$ cat src/rtl/muldiv_sequencer.sv
// muldiv_sequencer: iterative RV32M multiply/divide unit with a fixed latency of
// XLEN calculation cycles. A multiply does one shift-add step per cycle and a
// divide does one restoring shift-subtract step per cycle, both on operand
// magnitudes. The sign is applied to the final value.
// Ports:
//   clk, reset       - clock, asynchronous active-high reset
//   start, funct3    - launch request and op select (MUL..REMU)
//   a, b             - rs1 / rs2 operands
//   flush            - aborts any in-flight operation
//   busy             - high while calculating
//   stall            - pipeline hold request (combinational)
//   done             - one-cycle pulse; result valid
//   result           - last completed result, held until the next completion
module muldiv_sequencer #(
  parameter int unsigned XLEN = 32
) (
  input  logic            clk,
  input  logic            reset,
  input  logic            start,
  input  logic [2:0]      funct3,
  input  logic [XLEN-1:0] a,
  input  logic [XLEN-1:0] b,
  input  logic            flush,
  output logic            busy,
  output logic            stall,
  output logic            done,
  output logic [XLEN-1:0] result
);

  localparam int unsigned CW = $clog2(XLEN + 1);
  localparam int unsigned PW = 2 * XLEN;

  typedef enum logic [1:0] {IDLE, CALC, DONE} state_e;

  state_e          state_q, state_d;
  logic [CW-1:0]   cnt_q, cnt_d;
  logic [XLEN-1:0] hi_q, hi_d;      // product high half / partial remainder
  logic [XLEN-1:0] lo_q, lo_d;      // multiplier shifting out / dividend -> quotient
  logic [XLEN-1:0] opb_q, opb_d;    // multiplicand or divisor magnitude
  logic [XLEN-1:0] result_q, result_d;
  logic [2:0]      op_q, op_d;
  logic            a_neg_q, a_neg_d;
  logic            b_neg_q, b_neg_d;
  logic            b_zero_q, b_zero_d;

  logic            accept;
  logic            last;
  logic            signed_a, signed_b;
  logic [XLEN-1:0] a_mag, b_mag;
  logic [XLEN:0]   mul_sum;
  logic [XLEN:0]   div_shift, div_diff;
  logic            div_ge;
  logic [XLEN-1:0] step_hi, step_lo;
  logic [PW-1:0]   prod, prod_fix;
  logic [XLEN-1:0] quot_fix, rem_fix, res_c;

  assign accept = (state_q == IDLE) && start && !flush;
  assign last   = (cnt_q == CW'(XLEN - 1));

  // State register
  always_ff @(posedge clk or posedge reset) begin
    if (reset) state_q <= IDLE;
    else       state_q <= state_d;
  end

  // Next-state logic; flush always returns to IDLE
  always_comb begin
    state_d = state_q;
    case (state_q)
      IDLE:    if (accept) state_d = CALC;
      CALC:    if (flush) state_d = IDLE; else if (last) state_d = DONE;
      DONE:    state_d = IDLE;
      default: state_d = IDLE;
    endcase
  end

  // Status outputs decoded from the state register
  always_comb begin
    busy  = (state_q == CALC);
    done  = (state_q == DONE);
    stall = accept || (state_q == CALC);
  end

  // Operand signedness: MULH/DIV/REM sign both, MULHSU signs only a
  always_comb begin
    signed_a = (funct3 == 3'b001) || (funct3 == 3'b010) ||
               (funct3 == 3'b100) || (funct3 == 3'b110);
    signed_b = (funct3 == 3'b001) || (funct3 == 3'b100) || (funct3 == 3'b110);
    a_mag    = (signed_a && a[XLEN-1]) ? XLEN'(XLEN'(0) - a) : a;
    b_mag    = (signed_b && b[XLEN-1]) ? XLEN'(XLEN'(0) - b) : b;
  end

  // One iteration of shift-add multiply or restoring divide
  always_comb begin
    mul_sum   = {1'b0, hi_q} + (lo_q[0] ? {1'b0, opb_q} : (XLEN + 1)'(0));
    div_shift = {hi_q, lo_q[XLEN-1]};
    div_diff  = div_shift - {1'b0, opb_q};
    div_ge    = !div_diff[XLEN];
    if (op_q[2]) begin
      step_hi = div_ge ? div_diff[XLEN-1:0] : div_shift[XLEN-1:0];
      step_lo = {lo_q[XLEN-2:0], div_ge};
    end else begin
      step_hi = mul_sum[XLEN:1];
      step_lo = {mul_sum[0], lo_q[XLEN-1:1]};
    end
  end

  // Final sign correction and result selection from the last step
  always_comb begin
    prod     = {step_hi, step_lo};
    prod_fix = (a_neg_q ^ b_neg_q) ? PW'(PW'(0) - prod) : prod;
    quot_fix = (a_neg_q ^ b_neg_q) ? XLEN'(XLEN'(0) - step_lo) : step_lo;
    rem_fix  = a_neg_q ? XLEN'(XLEN'(0) - step_hi) : step_hi;
    case (op_q)
      3'b000:                 res_c = prod_fix[XLEN-1:0];
      3'b001, 3'b010, 3'b011: res_c = prod_fix[PW-1:XLEN];
      3'b100, 3'b101:         res_c = b_zero_q ? '1 : quot_fix;
      default:                res_c = rem_fix;   // a divide by zero leaves rem = a
    endcase
  end

  // Datapath next-state
  always_comb begin
    cnt_d    = cnt_q;
    hi_d     = hi_q;
    lo_d     = lo_q;
    opb_d    = opb_q;
    result_d = result_q;
    op_d     = op_q;
    a_neg_d  = a_neg_q;
    b_neg_d  = b_neg_q;
    b_zero_d = b_zero_q;
    if (accept) begin
      cnt_d    = '0;
      op_d     = funct3;
      a_neg_d  = signed_a && a[XLEN-1];
      b_neg_d  = signed_b && b[XLEN-1];
      b_zero_d = (b == '0);
      hi_d     = '0;
      lo_d     = funct3[2] ? a_mag : b_mag;
      opb_d    = funct3[2] ? b_mag : a_mag;
    end else if (state_q == CALC && !flush) begin
      cnt_d = CW'(cnt_q + CW'(1));
      hi_d  = step_hi;
      lo_d  = step_lo;
      if (last) result_d = res_c;
    end
  end

  // Datapath registers
  always_ff @(posedge clk or posedge reset) begin
    if (reset) begin
      cnt_q    <= '0;
      hi_q     <= '0;
      lo_q     <= '0;
      opb_q    <= '0;
      result_q <= '0;
      op_q     <= '0;
      a_neg_q  <= 1'b0;
      b_neg_q  <= 1'b0;
      b_zero_q <= 1'b0;
    end else begin
      cnt_q    <= cnt_d;
      hi_q     <= hi_d;
      lo_q     <= lo_d;
      opb_q    <= opb_d;
      result_q <= result_d;
      op_q     <= op_d;
      a_neg_q  <= a_neg_d;
      b_neg_q  <= b_neg_d;
      b_zero_q <= b_zero_d;
    end
  end

  assign result = result_q;

endmodule

$ cat config.mk
export PLATFORM = asap7
export DESIGN_NAME = muldiv_sequencer
export DESIGN_NICKNAME = d
export VERILOG_FILES = /design/src/rtl/muldiv_sequencer.sv
export SDC_FILE = /design/constraint.sdc
export NUM_CORES = 1
export LEC_CHECK = 0
export BUFFER_PORTS_ARGS = -buffer_cell BUFx4_ASAP7_75t_R
export CORE_ASPECT_RATIO = 0.75
export CORE_MARGIN = 2
export CORE_UTILIZATION = 45
export CORNER = BC
export CTS_BUF_LIST = BUFx4_ASAP7_75t_R
export DETAILED_ROUTE_END_ITERATION = 12
export PLACE_DENSITY_LB_ADDON = 0.05
export SYNTH_ARGS = -nofsm -noshare
export SYNTH_HDL_FRONTEND = slang
export SYNTH_SLANG_ARGS = --single-unit
$ cat constraint.sdc
# times in ps, capacitances in fF
create_clock -name clk -period 1790 [get_ports clk]
set_input_delay 537 -clock clk [delete_from_list [all_inputs] [get_ports clk]]
set_output_delay 537 -clock clk [all_outputs]
set_load 2 [all_outputs]
==> metrics.txt, run 1 <==
# TYPE chip_impl_metric gauge
chip_impl_metric{name="power.static_leakage",unit="µW"} 0.189
chip_impl_metric{name="cap_violations",unit=""} 0
chip_impl_metric{name="multi_input_area",unit="µm²"} 207
chip_impl_metric{name="worst-endpoint-required",unit="ps"} 1253
chip_impl_metric{name="final-hold-violation-count",unit=""} 0
chip_impl_metric{name="drt-m2-wl",unit="µm"} 3740
chip_impl_metric{name="wl_per_cell",unit="µm"} 3.34
chip_impl_metric{name="final.fill_count",unit=""} 3407
chip_impl_metric{name="cellPowerDensity",unit="nW/µm²"} 4440
chip_impl_metric{name="grt_start_max_net_pins",unit=""} 79
chip_impl_metric{name="arrival",unit="ps"} 659
chip_impl_metric{name="final_layout_size_suffix_gt1_frac",unit=""} 0.408
chip_impl_metric{name="clkTransAtPathRegs",unit="ps"} 21
chip_impl_info{name="highest_layer",value="M6"} 1
chip_impl_metric{name="hpwl",unit="µm"} 6850
chip_impl_metric{name="cts.sink_count",unit=""} 142
chip_impl_metric{name="final_design_area_no_fill",unit="µm²"} 296
chip_impl_metric{name="synthesis.area",unit="µm²"} 282
chip_impl_metric{name="timing.final.crit_share",unit=""} 0.668
chip_impl_info{name="timing.critical_path.from",value="flush"} 1
chip_impl_metric{name="setup.reg_to_reg.worst_slack",unit="ps"} 1128
chip_impl_metric{name="accumulated_negative_setup_slack",unit="ps"} 0
chip_impl_metric{name="vdd_ir_drop_max",unit="mV"} 0.967
chip_impl_metric{name="global_route.usage.total",unit=""} 0.120
chip_impl_metric{name="cts_inserted_buffers",unit=""} 17
chip_impl_info{name="crit-reg2reg-launch",value="opb_q[0]"} 1
chip_impl_metric{name="fmax",unit="GHz"} 0.836
chip_impl_metric{name="cts_post_setup_buffers_inserted",unit=""} 0
chip_impl_info{name="tritoncts",value="built"} 1
chip_impl_metric{name="switching_power",unit="µW"} 647
chip_impl_metric{name="hold_ws",unit="ps"} 38.9
chip_impl_metric{name="cts_hold_buffers",unit=""} 0
chip_impl_metric{name="syn-instance-count",unit=""} 2307
chip_impl_metric{name="asyncSetResetFlopFracSynth",unit=""} 1.00
chip_impl_metric{name="postSynthRegisterBits",unit=""} 142
chip_impl_metric{name="clockPowerShare",unit=""} 0.061
chip_impl_metric{name="timing.final.crit_period",unit="ps"} 1196
chip_impl_metric{name="synth_cell_type_count",unit=""} 52
chip_impl_metric{name="timing.critical_path.fanout_max",unit=""} 13
chip_impl_metric{name="wire_length_of_the_first_global_routing_pass",unit="µm"} 12400
chip_impl_metric{name="switching_share",unit=""} 0.493
chip_impl_info{name="timing.rr.end",value="result[16]"} 1
chip_impl_metric{name="cts_htree_levels",unit=""} 4
chip_impl_info{name="worst_setup_path_endpoint",value="stall"} 1
chip_impl_info{name="setup.worst_path.end_class",value="output pin"} 1
chip_impl_metric{name="synth_sequential_area_ratio",unit=""} 0.191
chip_impl_info{name="cts.root.buffer_cell",value="BUFx4_ASAP7_75t_R"} 1
chip_impl_metric{name="tightestPinTransition",unit="ps"} 281
chip_impl_metric{name="seqCellArea",unit="µm²"} 53.8
chip_impl_metric{name="fp.coreArea",unit="µm²"} 615
chip_impl_metric{name="drtAntennaViolNets",unit=""} 0
chip_impl_metric{name="portBuffers",unit=""} 105
chip_impl_metric{name="power_frac_comb",unit=""} 0.768
chip_impl_metric{name="ios",unit=""} 106
chip_impl_metric{name="post-layout-total-power",unit="µW"} 1310
chip_impl_info{name="setup_repair_after_global_routing_missed_its_margin",value="false"} 1
chip_impl_metric{name="finalSetupViolCount",unit=""} 0
chip_impl_metric{name="seq_power_share",unit=""} 0.171
chip_impl_info{name="hold_path.class",value="register to register"} 1
chip_impl_metric{name="die_y",unit="µm"} 25.7
chip_impl_info{name="timing_worst_setup_path_type",value="primary input to output pin"} 1
chip_impl_metric{name="die_area",unit="µm²"} 844
chip_impl_metric{name="clk-insertion-delay-late",unit="ps"} 66
chip_impl_metric{name="finalWeightedCongestion",unit=""} 0.615
chip_impl_metric{name="clock_path_buffers",unit=""} 2
chip_impl_metric{name="m3_routed_wl",unit="µm"} 3650
chip_impl_metric{name="synthesis.area_per_instance",unit="µm²"} 0.122
chip_impl_metric{name="report.final.slew_viol_count",unit=""} 0
chip_impl_info{name="setup.worst_path.start_class",value="primary input"} 1
chip_impl_metric{name="cts_resized",unit=""} 0
chip_impl_metric{name="grt_overflow",unit=""} 0
chip_impl_metric{name="detail_route.iter0.violations",unit=""} 693
chip_impl_metric{name="floorplan.rows",unit=""} 79
chip_impl_metric{name="detail_route.wirelength",unit="µm"} 8760
chip_impl_metric{name="final_nets",unit=""} 2482
chip_impl_metric{name="antenna_cells_inserted",unit=""} 0
chip_impl_metric{name="drt_pass1_iterations",unit=""} 5
chip_impl_metric{name="max-slew-margin-rel",unit=""} 0.122
chip_impl_metric{name="detail_route.drc_violations",unit=""} 0
chip_impl_metric{name="floorplan.initialDensity",unit=""} 0.458
chip_impl_metric{name="dpl_cell_area",unit="µm²"} 292
chip_impl_metric{name="timing.clock.skew",unit="ps"} 5.94
chip_impl_metric{name="grt_pass1_vias",unit=""} 19400
chip_impl_metric{name="via_count",unit=""} 23600
chip_impl_metric{name="synthToLayoutAreaGrowth",unit="%"} 4.91
chip_impl_metric{name="die_w",unit="µm"} 32.9
chip_impl_metric{name="m4_length",unit="µm"} 1220
chip_impl_metric{name="synth-warning-count",unit=""} 1
chip_impl_info{name="outcome",value="finished clean"} 1
chip_impl_metric{name="worstRegToRegCells",unit=""} 17
chip_impl_info{name="synth_top_flop_cell",value="DFFASRHQNx1_ASAP7_75t_R"} 1
chip_impl_metric{name="routed_via_density",unit=""} 8.99
chip_impl_metric{name="cellInternalPower",unit="µW"} 665
-- power groups by stage --
stage / clock, µW / combinational [µW] / sequential (µW)
after floorplan: 0 / 940 / 163
after global placement: 0 / 986 / 224
after detailed placement: 0 / 991 / 225
after CTS: 81.6 / 993 / 222
after global routing: 85.6 / 1040 / 227
final: 80.2 / 1010 / 224
-- critical path, cell delays in order --
cell	delay [ps]
BUFx4_ASAP7_75t_R	17
INVx1_ASAP7_75t_R	38
AND4x1_ASAP7_75t_R	31
OR2x2_ASAP7_75t_R	16
BUFx4_ASAP7_75t_R	18
-- metal layers --
layer	GRT usage	vias up
M5	0.0188	8
M2	0.320	13400
M3	0.202	1772
M4	0.0507	135
M7	0	-
M1	-	8247
M6	0	0
-- area by class of cell --
type / instances / area share
clock inverter: 14 / 0.00390
clock buffer: 18 / 0.00621
tie: 142 / 0.0210
sequential: 142 / 0.182
timing repair buffer: 119 / 0.0424
multi-input combinational: 1833 / 0.701
inverter: 154 / 0.0234
tap: 198 / 0.0195
-- flip-flops by register name, indices dropped and copies added (netlist names) --
name	cells
b_neg_q	1
opb_q	32
op_q	3
lo_q	32
state_q	2
b_zero_q	1
result	32
cnt_q	6
a_neg_q	1
hi_q	32
-- worst min-delay path by stage --
stage          cells past startpoint        from         end
2_1_floorplan                      1    b_zero_q    b_zero_q
4_1_cts                            1  result[10]  result[10]
3_5_place_dp                       1  result[10]  result[10]
6_report                           1  result[10]  result[10]
5_1_grt                            1  result[10]  result[10]
3_3_place_gp                       1  result[10]  result[10]
-- synth_stat cells, types with 7 or more instances --
cell type	number	area share
AO222x2_ASAP7_75t_R	11	0.0068
AOI22x1_ASAP7_75t_R	15	0.0078
XOR2x1_ASAP7_75t_R	9	0.0056
NOR2x1_ASAP7_75t_R	84	0.026
DFFASRHQNx1_ASAP7_75t_R	142	0.19
AND3x1_ASAP7_75t_R	104	0.032
OA211x2_ASAP7_75t_R	72	0.030
AND5x1_ASAP7_75t_R	11	0.0046
OA22x2_ASAP7_75t_R	10	0.0052
INVx2_ASAP7_75t_R	7	0.0014
OAI22x1_ASAP7_75t_R	38	0.020
AND4x1_ASAP7_75t_R	35	0.013
AO21x1_ASAP7_75t_R	227	0.070
OR4x1_ASAP7_75t_R	24	0.0087
OR2x2_ASAP7_75t_R	50	0.016
OAI21x1_ASAP7_75t_R	39	0.016
NAND3x1_ASAP7_75t_R	9	0.0051
XNOR2x2_ASAP7_75t_R	172	0.098
AO221x1_ASAP7_75t_R	42	0.022
OR3x1_ASAP7_75t_R	83	0.026
INVx1_ASAP7_75t_R	146	0.023
MAJx2_ASAP7_75t_R	24	0.011
AO22x1_ASAP7_75t_R	18	0.0084
AO211x2_ASAP7_75t_R	7	0.0058
OA21x2_ASAP7_75t_R	132	0.048
AO31x2_ASAP7_75t_R	14	0.012
OA31x2_ASAP7_75t_R	10	0.0078
AO32x1_ASAP7_75t_R	48	0.020
AOI211x1_ASAP7_75t_R	11	0.0068
AND2x2_ASAP7_75t_R	227	0.070
NAND2x1_ASAP7_75t_R	132	0.041
BUFx2_ASAP7_75t_R	155	0.040
NOR3x1_ASAP7_75t_R	9	0.0051
AOI21x1_ASAP7_75t_R	50	0.021
XOR2x2_ASAP7_75t_R	84	0.048
BUFx3_ASAP7_75t_R	13	0.0040
-- cell families after synthesis --
group | share of synthesized area
AO/OA/AOI/OAI | 0.315
XOR/XNOR | 0.154
adder cells (fa/ha/maj) | 0.0126
buffers and inverters | 0.0729
flip-flops | 0.191
other | 0.000155
AND/OR/NAND/NOR | 0.255
-- per-stage QoR --
stage	std cells	utilization	setup WS, ps
finish	2620	0.481	594
global route	2620	0.481	591
CTS	2619	0.480	595
detailed placement	2587	0.475	595
global placement	2586	0.475	596
floorplan	2448	-	611
-- placed cells by master (no fill, tap or decap), types with 42 or more instances in the layout --
cell and n:
OR2x2_ASAP7_75t_R 50, OA211x2_ASAP7_75t_R 72, NOR2x1_ASAP7_75t_R 84, NAND2x1_ASAP7_75t_R 132, AO32x1_ASAP7_75t_R 48, AND2x2_ASAP7_75t_R 227
AO21x1_ASAP7_75t_R 227, XOR2x2_ASAP7_75t_R 84, OR3x1_ASAP7_75t_R 83, XNOR2x2_ASAP7_75t_R 172, AND3x1_ASAP7_75t_R 104, BUFx4_ASAP7_75t_R 123
AOI21x1_ASAP7_75t_R 50, INVx1_ASAP7_75t_R 144, DFFASRHQNx1_ASAP7_75t_R 142, TIEHIx1_ASAP7_75t_R 142, OA21x2_ASAP7_75t_R 132, AO221x1_ASAP7_75t_R 42
Note: power is estimated with default switching activity, not from simulation.
==> run 2, diff against run 1 <==
--- a/config.mk
+++ b/config.mk
@@ -5,6 +5,7 @@
 export SDC_FILE = /design/constraint.sdc
 export NUM_CORES = 1
 export LEC_CHECK = 0
+export ABC_AREA = 1
 export BUFFER_PORTS_ARGS = -buffer_cell BUFx4_ASAP7_75t_R
 export CORE_ASPECT_RATIO = 0.75
 export CORE_MARGIN = 2
==> constraint.sdc (replaced) <==
# times in ps, capacitances in fF
create_clock -name clk -period 1239 [get_ports clk]
set_input_delay 371.7 -clock clk [delete_from_list [all_inputs] [get_ports clk]]
set_output_delay 371.7 -clock clk [all_outputs]
set_load 2 [all_outputs]
==> metrics.txt, run 2 <==
# TYPE chip_impl_metric gauge
chip_impl_metric{name="postLayoutCoreUtil",unit=""} 0.482
chip_impl_metric{name="detail_route.wirelength",unit="µm"} 10400
chip_impl_metric{name="grt_start_max_net_pins",unit=""} 85
chip_impl_metric{name="drt_pass1_iterations",unit=""} 6
chip_impl_metric{name="via_count",unit=""} 26300
chip_impl_info{name="post_synth_most_frequent_cells",value="INVx1_ASAP7_75t_R, NAND2x1_ASAP7_75t_R, NOR2x1_ASAP7_75t_R"} 1
chip_impl_metric{name="worstRegToRegCells",unit=""} 23
chip_impl_metric{name="dpl_cell_area",unit="µm²"} 329
chip_impl_metric{name="die_y",unit="µm"} 26.9
chip_impl_metric{name="final_layout_size_suffix_gt1_frac",unit=""} 0.223
chip_impl_metric{name="grt_pass1_vias",unit=""} 22000
chip_impl_metric{name="synthesis.area",unit="µm²"} 316
chip_impl_metric{name="critPathMaxStageDelay",unit="ps"} 39
chip_impl_metric{name="synth-warning-count",unit=""} 1
chip_impl_info{name="dominant_cell_type_by_area_after_synthesis",value="DFFASRHQNx1_ASAP7_75t_R"} 1
chip_impl_metric{name="cts_hold_buffers",unit=""} 0
chip_impl_metric{name="wire_length_of_the_first_global_routing_pass",unit="µm"} 14600
chip_impl_metric{name="timing.final.crit_share",unit=""} 0.679
chip_impl_metric{name="die_w",unit="µm"} 34.6
chip_impl_metric{name="global_route.usage.total",unit=""} 0.131
chip_impl_info{name="setup_repair_after_global_routing_missed_its_margin",value="false"} 1
chip_impl_metric{name="drtAntennaViolNets",unit=""} 0
chip_impl_metric{name="setup.reg_to_reg.worst_slack",unit="ps"} 653
chip_impl_info{name="hold_path.class",value="register to register"} 1
chip_impl_metric{name="cts_resized",unit=""} 0
chip_impl_metric{name="ios",unit=""} 106
chip_impl_metric{name="floorplan.initialDensity",unit=""} 0.457
chip_impl_metric{name="clock_path_buffers",unit=""} 2
chip_impl_info{name="synth.most_common_cell",value="INVx1_ASAP7_75t_R"} 1
chip_impl_metric{name="portBuffers",unit=""} 105
chip_impl_metric{name="wl_per_cell",unit="µm"} 3.26
chip_impl_info{name="hp-start",value="result[7]"} 1
chip_impl_info{name="tritoncts",value="built"} 1
chip_impl_metric{name="finalSetupViolCount",unit=""} 0
chip_impl_info{name="synth_top_flop_cell",value="DFFASRHQNx1_ASAP7_75t_R"} 1
chip_impl_metric{name="die_area",unit="µm²"} 932
chip_impl_metric{name="asyncSetResetFlopFracSynth",unit=""} 1.00
chip_impl_metric{name="routed_via_density",unit=""} 8.21
chip_impl_info{name="crit_path_top_delay_cell",value="AND4x2_ASAP7_75t_R"} 1
chip_impl_info{name="timing.critical_path.from",value="flush"} 1
chip_impl_info{name="setup.worst_path.end_class",value="output pin"} 1
chip_impl_info{name="mostFrequentLayoutCell",value="INVx1_ASAP7_75t_R"} 1
chip_impl_metric{name="grt_overflow",unit=""} 0
chip_impl_metric{name="cellPowerDensity",unit="nW/µm²"} 7790
chip_impl_metric{name="syn-instance-count",unit=""} 2813
chip_impl_metric{name="postSynthRegisterBits",unit=""} 142
chip_impl_info{name="timing.rr.end",value="result[29]"} 1
chip_impl_metric{name="synth_cell_type_count",unit=""} 50
chip_impl_info{name="crit_path_cell_trace",value="BUFx4, INVx1, AND4x2, AO21x1, BUFx4"} 1
chip_impl_metric{name="final.fill_count",unit=""} 3852
chip_impl_metric{name="antenna_cells_inserted",unit=""} 0
chip_impl_info{name="hold_path_end",value="result[7]"} 1
chip_impl_metric{name="timing.final.crit_period",unit="ps"} 841
chip_impl_metric{name="max-slew-margin-rel",unit=""} 0.145
chip_impl_metric{name="finalWeightedCongestion",unit=""} 0.634
chip_impl_info{name="setup.worst_path.start_class",value="primary input"} 1
chip_impl_metric{name="arrival",unit="ps"} 469
chip_impl_metric{name="synthToLayoutAreaGrowth",unit="%"} 5.48
chip_impl_metric{name="floorplan.rows",unit=""} 84
chip_impl_metric{name="cts_post_setup_buffers_inserted",unit=""} 0
chip_impl_metric{name="cts.sink_count",unit=""} 142
chip_impl_metric{name="final_nets",unit=""} 3048
chip_impl_metric{name="cts_htree_levels",unit=""} 4
chip_impl_metric{name="hold_depth",unit=""} 1
chip_impl_info{name="cts.root.buffer_cell",value="BUFx4_ASAP7_75t_R"} 1
chip_impl_metric{name="final_design_area_no_fill",unit="µm²"} 333
chip_impl_metric{name="netlist.area_leader.share",unit=""} 0.170
chip_impl_info{name="commonest_non_fill_non_tap_cells_in_the_layout",value="INVx1_ASAP7_75t_R, NAND2x1_ASAP7_75t_R, NOR2x1_ASAP7_75t_R, AOI21x1_ASAP7_75t_R, OAI21x1_ASAP7_75t_R"} 1
chip_impl_metric{name="hpwl",unit="µm"} 8600
chip_impl_metric{name="accumulated_negative_setup_slack",unit="ps"} 0
chip_impl_metric{name="fmax",unit="GHz"} 1.19
chip_impl_metric{name="clk-insertion-delay-late",unit="ps"} 67
chip_impl_metric{name="tightestPinTransition",unit="ps"} 274
chip_impl_info{name="crit-reg2reg-launch",value="opb_q[1]"} 1
chip_impl_metric{name="detail_route.drc_violations",unit=""} 0
chip_impl_metric{name="synthesis.area_per_instance",unit="µm²"} 0.112
chip_impl_metric{name="cp.buffers_inverters",unit=""} 3
chip_impl_metric{name="timing.critical_path.fanout_max",unit=""} 8
chip_impl_metric{name="synth_sequential_area_ratio",unit=""} 0.170
chip_impl_info{name="outcome",value="finished clean"} 1
chip_impl_metric{name="cts_inserted_buffers",unit=""} 17
chip_impl_metric{name="worst-endpoint-required",unit="ps"} 867
chip_impl_metric{name="detail_route.iter0.violations",unit=""} 431
chip_impl_info{name="critical-path-top-delay-family",value="buffers and inverters"} 1
chip_impl_info{name="critPathMostFrequentCell",value="BUFx4_ASAP7_75t_R"} 1
chip_impl_metric{name="clkTransAtPathRegs",unit="ps"} 20
chip_impl_metric{name="power.static_leakage",unit="µW"} 0.199
chip_impl_metric{name="final-hold-violation-count",unit=""} 0
chip_impl_metric{name="timing.clock.skew",unit="ps"} 5.63
chip_impl_metric{name="fp.coreArea",unit="µm²"} 692
chip_impl_metric{name="vdd_ir_drop_max",unit="mV"} 3.12
chip_impl_info{name="timing_worst_setup_path_type",value="primary input to output pin"} 1
chip_impl_info{name="synth.top_cells.by_area",value="DFFASRHQNx1_ASAP7_75t_R, AOI21x1_ASAP7_75t_R, NAND2x1_ASAP7_75t_R, NOR2x1_ASAP7_75t_R, XOR2x2_ASAP7_75t_R"} 1
chip_impl_metric{name="cap_violations",unit=""} 0
chip_impl_metric{name="report.final.slew_viol_count",unit=""} 0
-- run 2: cell families (layout without fill, tap and decap cells) --
kind of cell | after synthesis | count (layout) | share of synthesized area
xor+xnor | 203 | 203 | 0.104
flops | 142 | 142 | 0.170
other cells | 1 | 142 | 0.000138
buf+inv | 518 | 552 | 0.0921
compound gates | 864 | 864 | 0.311
simple gates | 1082 | 1082 | 0.321
fa+ha+maj | 3 | 3 | 0.00171
-- run 2: how the worst max path moves through the flow --
| stage | slack, ps | endpoint | cells after the start |
|---|---|---|---|
| 2_1_floorplan | 389 | stall | 5 |
| 3_3_place_gp | 398 | stall | 5 |
| 3_5_place_dp | 398 | stall | 5 |
| 4_1_cts | 398 | stall | 5 |
| 5_1_grt | 395 | stall | 5 |
| 6_report | 398 | stall | 5 |
-- run 2: stage by stage --
step | setup WS [ps] | hold WS, ps | cells | total power [µW]
finish | 398 | 40.1 | 3199 | 2600
global route | 395 | 41.1 | 3199 | 2670
CTS | 398 | 40.4 | 3199 | 2570
detailed placement | 398 | 39.8 | 3167 | 2440
global placement | 398 | 40.2 | 3167 | 2430
floorplan | 389 | 38.0 | 2954 | 2160
-- run 2: layer usage --
metal  vias to the layer above  share of wire  wire length [µm]  track usage
M7                           -              0                 0            0
M6                           0       0.000096                 1            0
M5                           6          0.021               222       0.0223
M4                         158           0.15              1550       0.0637
M3                        1948           0.41              4260        0.218
M2                       14800           0.42              4390        0.342
M1                        9326              -                 -            -
-- run 2: cell type report --
type / instances / area [µm²] / share of cell area
tie: 142 / 6.21 / 0.0186
tap: 211 / 6.15 / 0.0185
inverter: 400 / 17.9 / 0.0538
timing repair buffer: 120 / 12.1 / 0.0363
multi-input combinational: 2152 / 233 / 0.699
clock buffer: 18 / 1.84 / 0.00551
sequential: 142 / 53.8 / 0.161
clock inverter: 14 / 2.16 / 0.00647
-- run 2: power by group --
group	internal [µW]	leakage, µW	switching, µW	total, µW
sequential	204	0.0159	89.7	293
clock	42.9	0.00239	82.6	125
combinational	796	0.181	1380	2180
==> run 3, diff against run 2 <==
==> constraint.sdc (replaced) <==
# times in ps, capacitances in fF
create_clock -name clk -period 780 [get_ports clk]
set_input_delay 234 -clock clk [delete_from_list [all_inputs] [get_ports clk]]
set_output_delay 234 -clock clk [all_outputs]
set_load 2 [all_outputs]
==> metrics.txt, run 3 (synthesis results as in run 2) <==
# TYPE chip_impl_metric gauge
chip_impl_metric{name="cellPowerDensity",unit="nW/µm²"} 12400
chip_impl_metric{name="timing.final.crit_period",unit="ps"} 638
chip_impl_info{name="hold_path_end",value="result[10]"} 1
chip_impl_metric{name="detail_route.iter0.violations",unit=""} 450
chip_impl_metric{name="timing.critical_path.fanout_max",unit=""} 36
chip_impl_metric{name="finalSetupViolCount",unit=""} 0
chip_impl_metric{name="hold_ws",unit="ps"} 41.3
chip_impl_metric{name="clkTransAtPathRegs",unit="ps"} 21
chip_impl_metric{name="portBuffers",unit=""} 105
chip_impl_metric{name="power.static_leakage",unit="µW"} 0.200
chip_impl_metric{name="global_route.usage.total",unit=""} 0.133
chip_impl_info{name="cts.root.buffer_cell",value="BUFx4_ASAP7_75t_R"} 1
chip_impl_metric{name="grt_start_max_net_pins",unit=""} 91
chip_impl_metric{name="cts.sink_count",unit=""} 142
chip_impl_metric{name="final_nets",unit=""} 3053
chip_impl_metric{name="cts_post_setup_buffers_inserted",unit=""} 0
chip_impl_metric{name="die_y",unit="µm"} 26.9
chip_impl_metric{name="place_worst_setup_slack",unit="ps"} 137
chip_impl_metric{name="wl_per_cell",unit="µm"} 3.28
chip_impl_metric{name="vdd_ir_drop_max",unit="mV"} 5.12
chip_impl_metric{name="via_count",unit=""} 26400
chip_impl_metric{name="die_w",unit="µm"} 34.6
chip_impl_metric{name="detail_route.drc_violations",unit=""} 0
chip_impl_metric{name="arrival",unit="ps"} 404
chip_impl_metric{name="ios",unit=""} 106
chip_impl_info{name="outcome",value="finished clean"} 1
chip_impl_info{name="timing.rr.end",value="result[17]"} 1
chip_impl_metric{name="dpl_cell_area",unit="µm²"} 330
chip_impl_metric{name="detail_route.wirelength",unit="µm"} 10500
chip_impl_metric{name="cts_hold_buffers",unit=""} 0
chip_impl_metric{name="final_layout_size_suffix_gt1_frac",unit=""} 0.225
chip_impl_info{name="hold_path.class",value="register to register"} 1
chip_impl_metric{name="cts_resized",unit=""} 0
chip_impl_info{name="hp-start",value="result[10]"} 1
chip_impl_metric{name="antenna_cells_inserted",unit=""} 0
chip_impl_metric{name="postLayoutSetupSlackWorst",unit="ps"} 142
chip_impl_metric{name="drtAntennaViolNets",unit=""} 0
chip_impl_info{name="mostFrequentLayoutCell",value="INVx1_ASAP7_75t_R"} 1
chip_impl_metric{name="cts_htree_levels",unit=""} 4
chip_impl_info{name="setup_repair_after_global_routing_missed_its_margin",value="false"} 1
chip_impl_metric{name="grt_overflow",unit=""} 0
chip_impl_info{name="setup.worst_path.end_class",value="output pin"} 1
chip_impl_metric{name="grt_pass1_vias",unit=""} 22000
chip_impl_metric{name="final_design_area_no_fill",unit="µm²"} 334
chip_impl_metric{name="worstRegToRegCells",unit=""} 23
chip_impl_info{name="crit-reg2reg-launch",value="lo_q[31]"} 1
chip_impl_metric{name="die_area",unit="µm²"} 932
chip_impl_metric{name="timing.clock.skew",unit="ps"} 9.07
chip_impl_metric{name="hold_depth",unit=""} 1
chip_impl_metric{name="clock_path_buffers",unit=""} 2
chip_impl_metric{name="floorplan.initialDensity",unit=""} 0.457
chip_impl_metric{name="report.final.slew_viol_count",unit=""} 0
chip_impl_metric{name="worst-endpoint-required",unit="ps"} 546
chip_impl_metric{name="floorplan.rows",unit=""} 84
chip_impl_info{name="timing_worst_setup_path_type",value="primary input to output pin"} 1
chip_impl_metric{name="synthToLayoutAreaGrowth",unit="%"} 5.75
chip_impl_metric{name="drt_pass1_iterations",unit=""} 4
chip_impl_metric{name="accumulated_negative_setup_slack",unit="ps"} 0
chip_impl_metric{name="max-slew-margin-rel",unit=""} 0.259
chip_impl_info{name="tritoncts",value="built"} 1
chip_impl_metric{name="final-hold-violation-count",unit=""} 0
chip_impl_metric{name="fp.coreArea",unit="µm²"} 692
chip_impl_metric{name="fmax",unit="GHz"} 1.57
chip_impl_metric{name="cap_violations",unit=""} 0
chip_impl_metric{name="routed_via_density",unit=""} 8.23
chip_impl_metric{name="postLayoutCoreUtil",unit=""} 0.483
chip_impl_metric{name="cts_inserted_buffers",unit=""} 17
chip_impl_info{name="commonest_non_fill_non_tap_cells_in_the_layout",value="INVx1_ASAP7_75t_R, NAND2x1_ASAP7_75t_R, NOR2x1_ASAP7_75t_R, AOI21x1_ASAP7_75t_R, OAI21x1_ASAP7_75t_R"} 1
chip_impl_metric{name="finalWeightedCongestion",unit=""} 0.637
chip_impl_metric{name="timing.final.crit_share",unit=""} 0.817
chip_impl_metric{name="tightestPinTransition",unit="ps"} 237
chip_impl_metric{name="setup.reg_to_reg.worst_slack",unit="ps"} 189
chip_impl_metric{name="clk-insertion-delay-late",unit="ps"} 70
chip_impl_metric{name="hpwl",unit="µm"} 8700
chip_impl_metric{name="wire_length_of_the_first_global_routing_pass",unit="µm"} 14800
chip_impl_info{name="setup.worst_path.start_class",value="primary input"} 1
run 3: critical path, stage by stage:
cell	delay (ps)
BUFx4_ASAP7_75t_R	16
INVx1_ASAP7_75t_R	7
BUFx3_ASAP7_75t_R	29
AND4x2_ASAP7_75t_R	75
AO21x1_ASAP7_75t_R	21
BUFx4_ASAP7_75t_R	18
run 3: layer usage:
layer,up-vias,track usage,wire (µm)
M1,9339,-,-
M7,-,0,0
M3,2003,0.222,4330
M2,14900,0.350,4460
M6,0,0,0
M4,120,0.0637,1560
M5,2,0.0163,153
run 3: worst max path at each step:
stage          startpoint    end  slack, ps  cells after the start
5_1_grt             flush  stall        138                      6
6_report            flush  stall        142                      6
3_5_place_dp        flush  stall        137                      6
3_3_place_gp        flush  stall        136                      6
4_1_cts             flush  stall        137                      6
2_1_floorplan       flush  stall        206                      5
run 3: layout make-up:
cell class                      count  area, µm²
Clock buffer                       17       1.74
Clock inverter                     15       2.57
Fill cell                        3928        358
Inverter                          400       17.9
Multi-Input combinational cell   2152        233
Sequential cell                   142       53.8
Tap cell                          211       6.15
Tie cell                          142       6.21
Timing Repair Buffer              125       12.6
run 3: metrics by stage:
| step | std cells | power (µW) |
|---|---|---|
| after floorplan | 2954 | 3430 |
| after global placement | 3172 | 3870 |
| after detailed placement | 3172 | 3890 |
| after CTS | 3204 | 4090 |
| after global routing | 3204 | 4260 |
| final | 3204 | 4140 |
run 3: where the power goes:
| part | leakage, µW | total [µW] | switching, µW | internal [µW] |
|---|---|---|---|---|
| registers | 0.0159 | 479 | 155 | 323 |
| clock network | 0.00248 | 204 | 136 | 67.7 |
| logic | 0.181 | 3450 | 2190 | 1260 |
